--- config.mk ---
export PLATFORM = ihp-sg13g2
export DESIGN_NAME = dsp_muladd_pipe
export DESIGN_NICKNAME = d
export VERILOG_FILES = /design/src/rtl/dsp_muladd_pipe.sv
export SDC_FILE = /design/constraint.sdc
export NUM_CORES = 1
export LEC_CHECK = 0
export BUFFER_PORTS_ARGS = -buffer_cell sg13g2_buf_4
export CORE_AREA = 18 18 273 276
export CTS_BUF_LIST = sg13g2_buf_8
export CTS_CLUSTER_SIZE = 7
export DETAILED_ROUTE_END_ITERATION = 10
export DIE_AREA = 0 0 291 294
export GPL_ROUTABILITY_DRIVEN = 0
export PLACE_DENSITY = 0.59
export SLEW_MARGIN = 20
export SYNTH_ARGS = -nofsm -noshare
export SYNTH_HDL_FRONTEND = slang
export SYNTH_SLANG_ARGS = --single-unit
--- constraint.sdc ---
create_clock -name clock -period 10.2 [get_ports clock]
set_clock_uncertainty 0.15 [all_clocks]
set_input_delay 0 -clock clock [delete_from_list [all_inputs] [get_ports clock]]
set_output_delay 0 -clock clock [all_outputs]
set_load 0.01 [all_outputs]
--- src/rtl/dsp_muladd_pipe.sv ---
// dsp_muladd_pipe: signed multiply-add / multiply-subtract / multiply-accumulate /
// multiply-only over a lat-stage pipeline with a travelling valid flag and a
// global enable that freezes every stage.
// Optional build macro DSP_MULADD_SAT_EN: when defined, y saturates on overflow
// instead of wrapping (the accumulator always stays full precision).
module dsp_muladd_pipe #(
    parameter int width     = 8,
    parameter int lat       = 2,
    parameter int acc_width = 48
) (
    input  logic             clock,
    input  logic             reset,
    input  logic             en,
    input  logic             in_valid,
    input  logic [1:0]       mode,
    input  logic             acc_clr,
    input  logic [width-1:0] a,
    input  logic [width-1:0] b,
    input  logic [width-1:0] c,
    output logic             out_valid,
    output logic [width-1:0] y,
    output logic             overflow
);

    localparam int PW = 2 * width;
    localparam int RW = (2 * width + 1 > acc_width) ? 2 * width + 1 : acc_width;
    localparam int PD = (lat > 2) ? lat - 2 : 1;

    // Full-precision signed product of two width-bit operands.
    function automatic logic [PW-1:0] smul(input logic [width-1:0] x,
                                           input logic [width-1:0] z);
        logic signed [PW-1:0] xe;
        logic signed [PW-1:0] ze;
        xe = PW'($signed(x));
        ze = PW'($signed(z));
        return xe * ze;
    endfunction

`ifdef DSP_MULADD_SAT_EN
    // Clamp value for an out-of-range result of the given sign.
    function automatic logic [width-1:0] sat_value(input logic neg);
        logic [width-1:0] v;
        if (neg) begin
            v = {1'b1, {(width-1){1'b0}}};
        end else begin
            v = {1'b0, {(width-1){1'b1}}};
        end
        return v;
    endfunction
`endif

    // Signals presented to the output (final add) stage.
    logic [PW-1:0]    fin_p_s;
    logic [width-1:0] fin_c_s;
    logic [1:0]       fin_mode_s;
    logic             fin_clr_s;
    logic             fin_valid_s;

    generate
        if (lat == 1) begin : g_lat1
            // Single-stage build: multiply and add both feed the output register.
            always_comb begin
                fin_p_s     = smul(a, b);
                fin_c_s     = c;
                fin_mode_s  = mode;
                fin_clr_s   = acc_clr;
                fin_valid_s = in_valid;
            end
        end else begin : g_latn
            logic [width-1:0] s1_a_q;
            logic [width-1:0] s1_b_q;
            logic [width-1:0] s1_c_q;
            logic [1:0]       s1_mode_q;
            logic             s1_clr_q;
            logic             s1_valid_q;
            logic [PW-1:0]    s1_p_s;

            // Stage 1: capture operands and beat control while enabled.
            always_ff @(posedge clock or negedge reset) begin
                if (!reset) begin
                    s1_a_q     <= '0;
                    s1_b_q     <= '0;
                    s1_c_q     <= '0;
                    s1_mode_q  <= 2'b00;
                    s1_clr_q   <= 1'b0;
                    s1_valid_q <= 1'b0;
                end else if (en) begin
                    s1_a_q     <= a;
                    s1_b_q     <= b;
                    s1_c_q     <= c;
                    s1_mode_q  <= mode;
                    s1_clr_q   <= acc_clr;
                    s1_valid_q <= in_valid;
                end
            end

            assign s1_p_s = smul(s1_a_q, s1_b_q);

            if (lat == 2) begin : g_lat2
                // Stage 1 feeds the output stage directly.
                always_comb begin
                    fin_p_s     = s1_p_s;
                    fin_c_s     = s1_c_q;
                    fin_mode_s  = s1_mode_q;
                    fin_clr_s   = s1_clr_q;
                    fin_valid_s = s1_valid_q;
                end
            end else begin : g_chain
                logic [PW-1:0]    pp_q [PD];
                logic [width-1:0] pc_q [PD];
                logic [1:0]       pm_q [PD];
                logic             pk_q [PD];
                logic             pv_q [PD];

                // Middle stages carry the product and control towards the output.
                always_ff @(posedge clock or negedge reset) begin
                    if (!reset) begin
                        for (int i = 0; i < PD; i++) begin
                            pp_q[i] <= '0;
                            pc_q[i] <= '0;
                            pm_q[i] <= 2'b00;
                            pk_q[i] <= 1'b0;
                            pv_q[i] <= 1'b0;
                        end
                    end else if (en) begin
                        pp_q[0] <= s1_p_s;
                        pc_q[0] <= s1_c_q;
                        pm_q[0] <= s1_mode_q;
                        pk_q[0] <= s1_clr_q;
                        pv_q[0] <= s1_valid_q;
                        for (int i = 1; i < PD; i++) begin
                            pp_q[i] <= pp_q[i-1];
                            pc_q[i] <= pc_q[i-1];
                            pm_q[i] <= pm_q[i-1];
                            pk_q[i] <= pk_q[i-1];
                            pv_q[i] <= pv_q[i-1];
                        end
                    end
                end

                // Last middle stage feeds the output stage.
                always_comb begin
                    fin_p_s     = pp_q[PD-1];
                    fin_c_s     = pc_q[PD-1];
                    fin_mode_s  = pm_q[PD-1];
                    fin_clr_s   = pk_q[PD-1];
                    fin_valid_s = pv_q[PD-1];
                end
            end
        end
    endgenerate

    // Output stage state.
    logic [acc_width-1:0] acc_q, acc_d;
    logic [width-1:0]     y_q, y_d;
    logic                 ovf_q, ovf_d;
    logic                 out_valid_q, out_valid_d;

    // Final-add intermediates.
    logic [RW-1:0]        p_ext_s;
    logic [RW-1:0]        c_ext_s;
    logic [acc_width-1:0] acc_base_s;
    logic [acc_width-1:0] acc_sum_s;
    logic [RW-1:0]        r_s;
    logic [RW-width:0]    r_hi_s;
    logic                 r_ovf_s;
    logic [width-1:0]     r_y_s;
    logic                 take_s;

    // Final add, range check and next-state selection for the output stage.
    always_comb begin
        p_ext_s    = RW'($signed(fin_p_s));
        c_ext_s    = RW'($signed(fin_c_s));
        acc_base_s = fin_clr_s ? {acc_width{1'b0}} : acc_q;
        acc_sum_s  = acc_base_s + acc_width'($signed(fin_p_s));
        case (fin_mode_s)
            2'b00:   r_s = p_ext_s + c_ext_s;
            2'b01:   r_s = p_ext_s - c_ext_s;
            2'b10:   r_s = RW'($signed(acc_sum_s));
            2'b11:   r_s = p_ext_s;
            default: r_s = p_ext_s;
        endcase
        // r fits in width signed bits only if all bits from width-1 up agree.
        r_hi_s  = r_s[RW-1:width-1];
        r_ovf_s = !((&r_hi_s) || (~|r_hi_s));
`ifdef DSP_MULADD_SAT_EN
        if (r_ovf_s) begin
            r_y_s = sat_value(r_s[RW-1]);
        end else begin
            r_y_s = r_s[width-1:0];
        end
`else
        r_y_s = r_s[width-1:0];
`endif
        take_s = en && fin_valid_s;

        out_valid_d = out_valid_q;
        y_d         = y_q;
        ovf_d       = ovf_q;
        acc_d       = acc_q;
        if (en) begin
            out_valid_d = fin_valid_s;
        end else begin
            out_valid_d = out_valid_q;
        end
        if (take_s) begin
            y_d   = r_y_s;
            ovf_d = r_ovf_s;
        end else begin
            y_d   = y_q;
            ovf_d = ovf_q;
        end
        if (take_s && (fin_mode_s == 2'b10)) begin
            acc_d = acc_sum_s;
        end else begin
            acc_d = acc_q;
        end
    end

    // Output stage and accumulator registers.
    always_ff @(posedge clock or negedge reset) begin
        if (!reset) begin
            acc_q       <= '0;
            y_q         <= '0;
            ovf_q       <= 1'b0;
            out_valid_q <= 1'b0;
        end else begin
            acc_q       <= acc_d;
            y_q         <= y_d;
            ovf_q       <= ovf_d;
            out_valid_q <= out_valid_d;
        end
    end

    assign out_valid = out_valid_q;
    assign y         = y_q;
    assign overflow  = ovf_q;

endmodule

==> results of run 1 <==
[cells in the mapped netlist (all sizes together)]
| library cell | n |
|---|---|
| buf | 295 |
| nand2 | 262 |
| o21ai | 223 |
| nor2 | 146 |
| a21oi | 140 |
| xnor2 | 131 |
| dfrbpq | 86 |
| nand3 | 86 |
| nor3 | 78 |
| inv | 77 |
| a22oi | 67 |
| and2 | 65 |
| mux2 | 55 |
| nor4 | 53 |
| a21o | 52 |
| nand4 | 52 |
| a221oi | 51 |
| nand2b | 51 |
| or2 | 45 |
| xor2 | 42 |
| and3 | 27 |
| nor2b | 26 |
| nand3b | 24 |
| or3 | 24 |
| and4 | 15 |
| or4 | 12 |
[sequential cells by signal, summed over array words and instances (netlist names), 2 cells and up]
register / cells
acc_q: 48
fin_c_s: 8
fin_mode_s: 2
y: 8
g_latn.s1_a_q: 8
g_latn.s1_b_q: 8
[where the power goes]
part | total (W) | switching [W] | internal, W
sequential | 0.000680 | 0.0000826 | 0.000597
combinational | 0.00247 | 0.00157 | 0.000908
clock | 0.000236 | 0.000109 | 0.000125
total | 0.00339 | 0.00176 | 0.00163
[through the flow]
stage,worst slack (ns),power (W),instances
floorplan,5.94,0.00279,2185
global placement,4.62,0.00307,2111
detailed placement,4.54,0.00309,2111
CTS,4.52,0.00335,2171
global route,3.87,0.00366,2171
finish,4.34,0.00339,2171
[what timing repair did]
item                       in CTS  in global routing
hold buffers                   33                  0
setup endpoints to repair       0                  0
gates resized for setup         0                  0
hold endpoints to repair       40                  0
[cell type report]
| cell class | count | area (sq um) |
|---|---|---|
| multi-input cells | 1727 | 17700 |
| flip-flops and latches | 86 | 4210 |
| inverters | 77 | 421 |
| clock inverters | 10 | 54.4 |
| fillers | 4356 | 40100 |
| repair buffers | 254 | 2430 |
| clock buffers | 17 | 401 |
[kinds of logic (layout without fill, tap and decap cells)]
logic type,Yosys count,count (layout)
AOI/OAI and AO/OA,533,533
muxes,55,55
DFF,86,86
and+or+nand+nor,966,966
xor gates and xnor gates,173,173
buffers and inverters,372,358
[cell usage in the layout (no fill, tap or decap), types with 12 or more instances in the layout]
cell	n
a22oi_1	67
dfrbpq_1	86
mux2_1	55
a221oi_1	51
and2_1	62
nor2b_1	26
nand2b_1	51
or3_1	23
xor2_1	42
a21o_1	51
nand2_2	13
nand3_1	86
or2_1	45
nand3b_1	24
nor3_1	75
and3_1	26
o21ai_1	223
nor2_1	144
or4_1	12
nor4_1	47
nand2_1	249
dlygate4sd3_1	33
xnor2_1	131
buf_8	17
and4_1	15
buf_1	181
inv_1	86
nand4_1	52
buf_4	40
a21oi_1	134
[per-layer routing]
metal,part of all wire,vias to the layer above,GRT usage
Metal1,-,7531,-
Metal2,0.48,7123,0.222
Metal3,0.46,574,0.150
Metal4,0.056,25,0.00381
Metal5,0.0047,-,0.000441
[worst max-delay path: cells and delay by family, from the launching register on]
| kind | cells | cell delay [ns] |
|---|---|---|
| simple gates | 9 | 1.55 |
| buf+inv | 4 | 0.78 |
| xor+xnor | 1 | 0.21 |
| flops | 1 | 0.22 |
| compound gates | 14 | 2.82 |
[final timing paths]
kind / from / endpoint / cells after the start
worst min register to register: acc_q[13] / acc_q[13] / 2
worst max register to register: g_latn.s1_b_q[6] / overflow / 28
max in group asynchronous: reset / g_latn.s1_a_q[4] / 6
min in group asynchronous: reset / acc_q[46] / 2
worst max-delay path: g_latn.s1_b_q[6] / overflow / 28
worst min-delay path: acc_q[13] / acc_q[13] / 2
==> results.json, run 1 <==
{
  "peakVddDrop_mv": 5.19,
  "io_buffers": 40,
  "antenna_found_initial": 0,
  "crit_slowest_cell": "o21ai_1",
  "routed-wl-metal4_mm": 3.35,
  "post-cts-setup-buffers": 0,
  "synth_top_area_frac": 0.164,
  "synth_warnings": 1,
  "max-slew-margin-rel": 0.802,
  "hold_ws_ns": 0.134,
  "dieArea_sq_um": 85600,
  "cap_violations": 0,
  "drc": 0,
  "hp-class": "flip-flop to flip-flop",
  "drive_gt1_frac": 0.0433,
  "vias_per_cell": 7.03,
  "synth_compound_area_frac": 0.213,
  "grt_pass1_vias": 14900,
  "die_w_um": 291,
  "syn_area_per_cell_sq_um": 11.7,
  "muxShareOfSynthArea": 0.0389,
  "cts.sinks": 86,
  "p_per_area_nw_per_um2": 134,
  "rrSetupSlack_ns": 4.34,
  "firstDrtPassIters": 7,
  "rsz0062_at_grt": "no",
  "io_pins": 41,
  "layout.nets": 2194,
  "synth-seq-cells": 86,
  "stdcell_area_sq_um": 25300,
  "gr-total-overflow": 0,
  "htreeDepth": 4,
  "drt_wl_total_mm": 60.3,
  "grt_max_degree": 17,
  "metal3WireLength_mm": 27.5,
  "postRouteAntennaNets": 0,
  "grt_util_all_layers": 0.0921,
  "start_util": 0.392,
  "yosys.area_share.simple": 0.342,
  "crit_top_cell": "o21ai_1",
  "yosysTopAreaCell": "dfrbpq_1",
  "max_stage_delay_ns": 0.34,
  "violations": "max-fanout violations",
  "crit_path_end_kind": "flip-flop",
  "coreArea_sq_um": 65400,
  "synthCells": 2185,
  "num_rows": 68,
  "final-hold-violation-count": 0,
  "period_needed_ns": 5.86,
  "grt_pass1_wl_mm": 95.5,
  "syn_nets": 2216,
  "critPathArrivalTime_ns": 5.82,
  "status": "complete, but fails checks",
  "drv_fanout": 1,
  "dp_hpwl_mm": 48.8,
  "leakage_nw": 2590,
  "n_antenna_cell": 0,
  "worstSetupPathType": "flip-flop to flip-flop",
  "synth_comb_area_leader": "simple AND/OR/NAND/NOR gates",
  "placed_cell_area_sq_um": 24300,
  "drt-initial-drc-count": 1103,
  "tightest_slew_ns": 0.497,
  "period_share": 0.574,
  "finalSetupViolCount": 0,
  "synth-xor-area-share": 0.0979,
  "wire_per_inst_um": 27.8,
  "clk-insertion-delay-late_ns": 0.24,
  "synthTopCellsByArea": "dfrbpq_1 16%, o21ai_1 7.9%, xnor2_1 7.4%",
  "clkTransAtPathRegs_ns": 0.04,
  "taps": 0,
  "root_buffer": "buf_8",
  "clockBufferDepth": 2,
  "clock.fmax_mhz": 171,
  "synth.distinct_cells": 40,
  "cts_buffers": 17,
  "finalMaxSlewViolations": 0,
  "worst_setup_path_start_kind": "flip-flop",
  "cts_tree": "built",
  "synth_area_sq_um": 25600,
  "fin_util": 0.386,
  "fin_setup_tns_ns": 0,
  "metal2Wirelength_mm": 29.1,
  "vias": 15300,
  "die_h_um": 294,
  "yosysSeqAreaShare": 0.164,
  "area_growth_pct": -1.46,
  "crit_required_ns": 10.16,
  "worstPathMaxFanout": 8
}
(Power assumes the default switching activity.)
==> run 2: changes to the inputs <==
- PLACE_DENSITY: 0.59 -> 0.61
- clock period: 10.2 -> 5.1 ns (I/O delays scaled with it)
==> results.json, run 2 (synthesis gave the netlist of run 1 again) <==
{
  "regMostFlops": "acc_q",
  "postLayoutSetupSlackWorst_ns": 0.219,
  "r2r_start": "g_latn.s1_a_q[6]",
  "crit_required_ns": 5.07,
  "clk-insertion-delay-late_ns": 0.25,
  "period_needed_ns": 4.88,
  "grt_pass1_vias": 14600,
  "power_w": 0.00718,
  "hp-class": "flip-flop to flip-flop",
  "final_cell_mix": "262 x buf_1, 245 x nand2_1, 223 x o21ai_1",
  "reg2reg_to": "overflow",
  "cp_top_family": "simple AND/OR/NAND/NOR gates",
  "vias_per_cell": 6.91,
  "root_buffer": "buf_8",
  "fin_util": 0.407,
  "min_path_cells": 2,
  "crit_path_end_kind": "flip-flop",
  "io_buffers": 40,
  "cp.buffers_inverters": 5,
  "num_rows": 68,
  "rrSetupSlack_ns": 0.22,
  "grt_util_all_layers": 0.0914,
  "worstRegToRegCells": 29,
  "postRouteAntennaNets": 0,
  "drive_gt1_frac": 0.0786,
  "max_stage_delay_ns": 0.25,
  "final_common_cell": "buf_1",
  "power_frac_clock": 0.065,
  "drc": 0,
  "worstPathMaxFanout": 8,
  "max-slew-margin-rel": 0.828,
  "post-place-ws_ns": 0.0272,
  "crit_top_cell": "buf_1",
  "largest_reg_flops": 48,
  "internal-power_w": 0.00355,
  "fin_setup_tns_ns": 0,
  "clockBufferDepth": 2,
  "combPwrFrac": 0.745,
  "crit_slowest_cell": "o21ai_1",
  "coreArea_sq_um": 65400,
  "antenna_found_initial": 0,
  "drt_wl_total_mm": 61.4,
  "area_growth_pct": 3.82,
  "vias": 16000,
  "peakVddDrop_mv": 8.49,
  "firstDrtPassIters": 5,
  "grt_pass1_wl_mm": 94.2,
  "htreeDepth": 4,
  "swShare": 0.505,
  "final-hold-violation-count": 0,
  "finalSetupViolCount": 0,
  "finalMaxSlewViolations": 0,
  "drv_fanout": 1,
  "wire_per_inst_um": 26.5,
  "clock.fmax_mhz": 205,
  "hold_ws_ns": 0.136,
  "io_pins": 41,
  "cts_tree": "built",
  "dieArea_sq_um": 85600,
  "switchingPower_w": 0.00363,
  "worst_setup_path_start_kind": "flip-flop",
  "cap_violations": 0,
  "taps": 0,
  "status": "complete, but fails checks",
  "drt-initial-drc-count": 1345,
  "period_share": 0.957,
  "n_antenna_cell": 0,
  "hold_start": "acc_q[21]",
  "dp_hpwl_mm": 48.5,
  "min_to": "acc_q[21]",
  "die_w_um": 291,
  "p_per_area_nw_per_um2": 270,
  "gr-total-overflow": 0,
  "start_util": 0.392,
  "worstSetupPathType": "flip-flop to flip-flop",
  "layout.nets": 2338,
  "tightest_slew_ns": 0.432,
  "die_h_um": 294,
  "critPathArrivalTime_ns": 4.85,
  "cts.sinks": 86,
  "p_seq_frac": 0.190,
  "grt_max_degree": 17,
  "clkTransAtPathRegs_ns": 0.04,
  "leakage_nw": 2530,
  "cts_buffers": 17,
  "violations": "max-fanout violations"
}
[run 2: cell types whose count changed in the layout (fill, tap and decap cells not counted), sizes merged]
cell,before,now
buf,238,380
dlygate4sd3,33,35
[run 2: per-stage QoR]
stage | area [sq um] | instances
final | 26600 | 2315
after detailed placement | 24600 | 2145
after floorplan | 25600 | 2185
after global routing | 26600 | 2315
after CTS | 25600 | 2208
after global placement | 24600 | 2145
[run 2: worst register-to-register path: cells and delay by family (launching register included)]
kind                   cells  stage delay, ns
AO/OA/AOI/OAI              7            1.11
XOR/XNOR                   3            0.49
buffers and inverters      5            0.60
flip-flops                 1            0.20
multiplexers               2            0.33
AND/OR/NAND/NOR           12            1.84
[run 2: worst max-delay path by stage]
stage	startpoint	endpoint	depth (start not counted)
6_report	g_latn.s1_a_q[6]	overflow	29
5_1_grt	g_latn.s1_a_q[6]	overflow	28
4_1_cts	g_latn.s1_b_q[6]	overflow	27
3_5_place_dp	g_latn.s1_b_q[6]	overflow	28
3_3_place_gp	g_latn.s1_b_q[5]	overflow	27
2_1_floorplan	g_latn.s1_b_q[6]	overflow	35
[run 2: power groups by stage]
stage	Clock, W	Combinational (W)	Sequential (W)
after global routing	0.000507	0.00582	0.00139
after detailed placement	0	0.00489	0.00137
after floorplan	0	0.00433	0.00124
after CTS	0.000481	0.00494	0.00136
after global placement	0	0.00484	0.00137
final	0.000466	0.00535	0.00136
[run 2: metal layers]
layer / wire length [um] / vias to the layer above / global-route usage
Metal1: - / 7835 / -
Metal2: 31400 / 7354 / 0.241
Metal3: 25000 / 789 / 0.133
Metal4: 4970 / 18 / 0.00472
Metal5: 76 / - / 0
[run 2: area by class of cell]
class | count | area, sq um
Fill cell | 4283 | 38800
Multi-Input combinational cell | 1727 | 17800
Sequential cell | 86 | 4220
Timing Repair Buffer | 398 | 3690
Inverter | 77 | 423
Clock buffer | 17 | 401
Clock inverter | 10 | 54.4
[run 2: what timing repair did]
item | 4_1_cts | 5_1_grt
setup buffers | 1 | 107
hold buffers | 35 | 0
pin swaps | 2 | 72
gates resized for setup | 1 | 53
endpoints found under the hold margin | 37 | 0
setup endpoints to repair | 1 | 9
==> run 3: changes to the inputs <==
- PLACE_DENSITY: 0.61 -> 0.55
==> results.json, run 3 (synthesis gave the netlist of run 1 again) <==
{
  "vias_per_cell": 6.77,
  "coreArea_sq_um": 65400,
  "place_inst": 2161,
  "drive_gt1_frac": 0.0659,
  "regMostFlops": "acc_q",
  "worstSetupPathType": "flip-flop to flip-flop",
  "clkTransAtPathRegs_ns": 0.04,
  "dieArea_sq_um": 85600,
  "gr-total-overflow": 0,
  "io_buffers": 40,
  "tightest_slew_ns": 0.407,
  "finalSetupViolCount": 0,
  "drt_wl_total_mm": 62.0,
  "drc": 0,
  "area_growth_pct": 3.59,
  "clock.fmax_mhz": 208,
  "worstPathMaxFanout": 8,
  "cap_violations": 0,
  "antenna_found_initial": 0,
  "crit_required_ns": 5.07,
  "fillCellCount": 4317,
  "status": "complete, but fails checks",
  "layout.nets": 2344,
  "postRouteAntennaNets": 0,
  "period_share": 0.942,
  "cts_buffers": 17,
  "finalMaxSlewViolations": 0,
  "max-slew-margin-rel": 0.838,
  "critPathArrivalTime_ns": 4.77,
  "dp_hpwl_mm": 49.8,
  "rrSetupSlack_ns": 0.30,
  "p_per_area_nw_per_um2": 270,
  "wire_per_inst_um": 26.7,
  "drv_fanout": 1,
  "grt_pass1_wl_mm": 96.8,
  "clockBufferDepth": 2,
  "worst_setup_path_start_kind": "flip-flop",
  "final_common_cell": "buf_1",
  "fin_setup_tns_ns": 0,
  "fin_cells": 2321,
  "taps": 0,
  "cts.sinks": 86,
  "cts_tree": "built",
  "crit_path_end_kind": "flip-flop",
  "start_util": 0.392,
  "clk-insertion-delay-late_ns": 0.25,
  "vias": 15700,
  "peakVddDrop_mv": 9.84,
  "period_needed_ns": 4.80,
  "num_rows": 68,
  "grt_pass1_vias": 15100,
  "firstDrtPassIters": 5,
  "root_buffer": "buf_8",
  "violations": "max-fanout violations",
  "hp-class": "flip-flop to flip-flop",
  "largest_reg_flops": 48,
  "grt_max_degree": 17,
  "leakage_nw": 2520,
  "grt_util_all_layers": 0.0939,
  "drt-initial-drc-count": 1071,
  "min_path_cells": 2,
  "die_w_um": 291,
  "htreeDepth": 4,
  "worstRegToRegCells": 27,
  "final_cell_mix": "284 x buf_1, 248 x nand2_1, 223 x o21ai_1",
  "n_antenna_cell": 0,
  "die_h_um": 294,
  "io_pins": 41,
  "final-hold-violation-count": 0
}
## run 3: power breakdown
group / internal (W) / switching (W)
Clock: 0.000249 / 0.000222
Combinational: 0.00210 / 0.00324
Sequential: 0.00120 / 0.000166
Total: 0.00354 / 0.00362
## run 3: path summary, 6_finish.rpt
| kind | start | endpoint |
|---|---|---|
| worst max register to register | g_latn.s1_b_q[3] | overflow |
| min in group asynchronous | reset | acc_q[2] |
| worst min register to register | acc_q[27] | acc_q[27] |
| worst max-delay path | g_latn.s1_b_q[3] | overflow |
| max in group asynchronous | reset | acc_q[13] |
| worst min-delay path | acc_q[27] | acc_q[27] |
## run 3: cell type report
cell class              count  area, sq um  area share
multi-input cells        1727        17800       0.669
inverters                  77          421      0.0158
flip-flops and latches     86         4220       0.159
repair buffers            404         3690       0.139
clock inverters            10         54.4     0.00205
clock buffers              17          401      0.0151
## run 3: timing repair
item | CTS | global route
setup buffers | 0 | 99
gates resized for setup | 0 | 23
setup endpoints to repair | 0 | 10
hold buffers | 34 | 0
hold endpoints to repair | 35 | 0
## run 3: routing by layer
metal   GRT usage  vias up  wire, um
Metal1          -     7849         -
Metal2      0.223     7270     30000
Metal3      0.157      575     28600
Metal4    0.00320       10      3340
Metal5          0        -        77
## run 3: critical path, cell delays in order (launching register included)
cell and delay [ns]:
dfrbpq_1 0.29, buf_1 0.17, buf_1 0.16, nand2_1 0.09
xnor2_1 0.11, xnor2_1 0.13, or2_1 0.17, a21o_1 0.13
a221oi_1 0.17, xor2_1 0.21, nand3_1 0.18, a21o_2 0.22
nand4_1 0.10, buf_1 0.17, a22oi_1 0.12, nor3_2 0.15
a21oi_1 0.18, or4_1 0.23, nand3_1 0.11, and2_1 0.19
a21o_1 0.26, o21ai_1 0.11, or2_1 0.11, a22oi_1 0.26
inv_1 0.08, nor4_1 0.16, and4_1 0.19, a221oi_1 0.06
## run 3: metrics by stage
stage	cell area [sq um]	setup slack [ns]	power, W	util	hold slack (ns)
floorplan	25600	0.841	0.00557	-	-0.0530
global placement	24700	0.123	0.00625	0.377	0.0169
detailed placement	24700	0.0711	0.00628	0.377	0.0181
CTS	25700	0.0259	0.00681	0.393	0.111
global route	26600	-0.0883	0.00776	0.406	0.117
finish	26600	0.297	0.00717	0.406	0.134
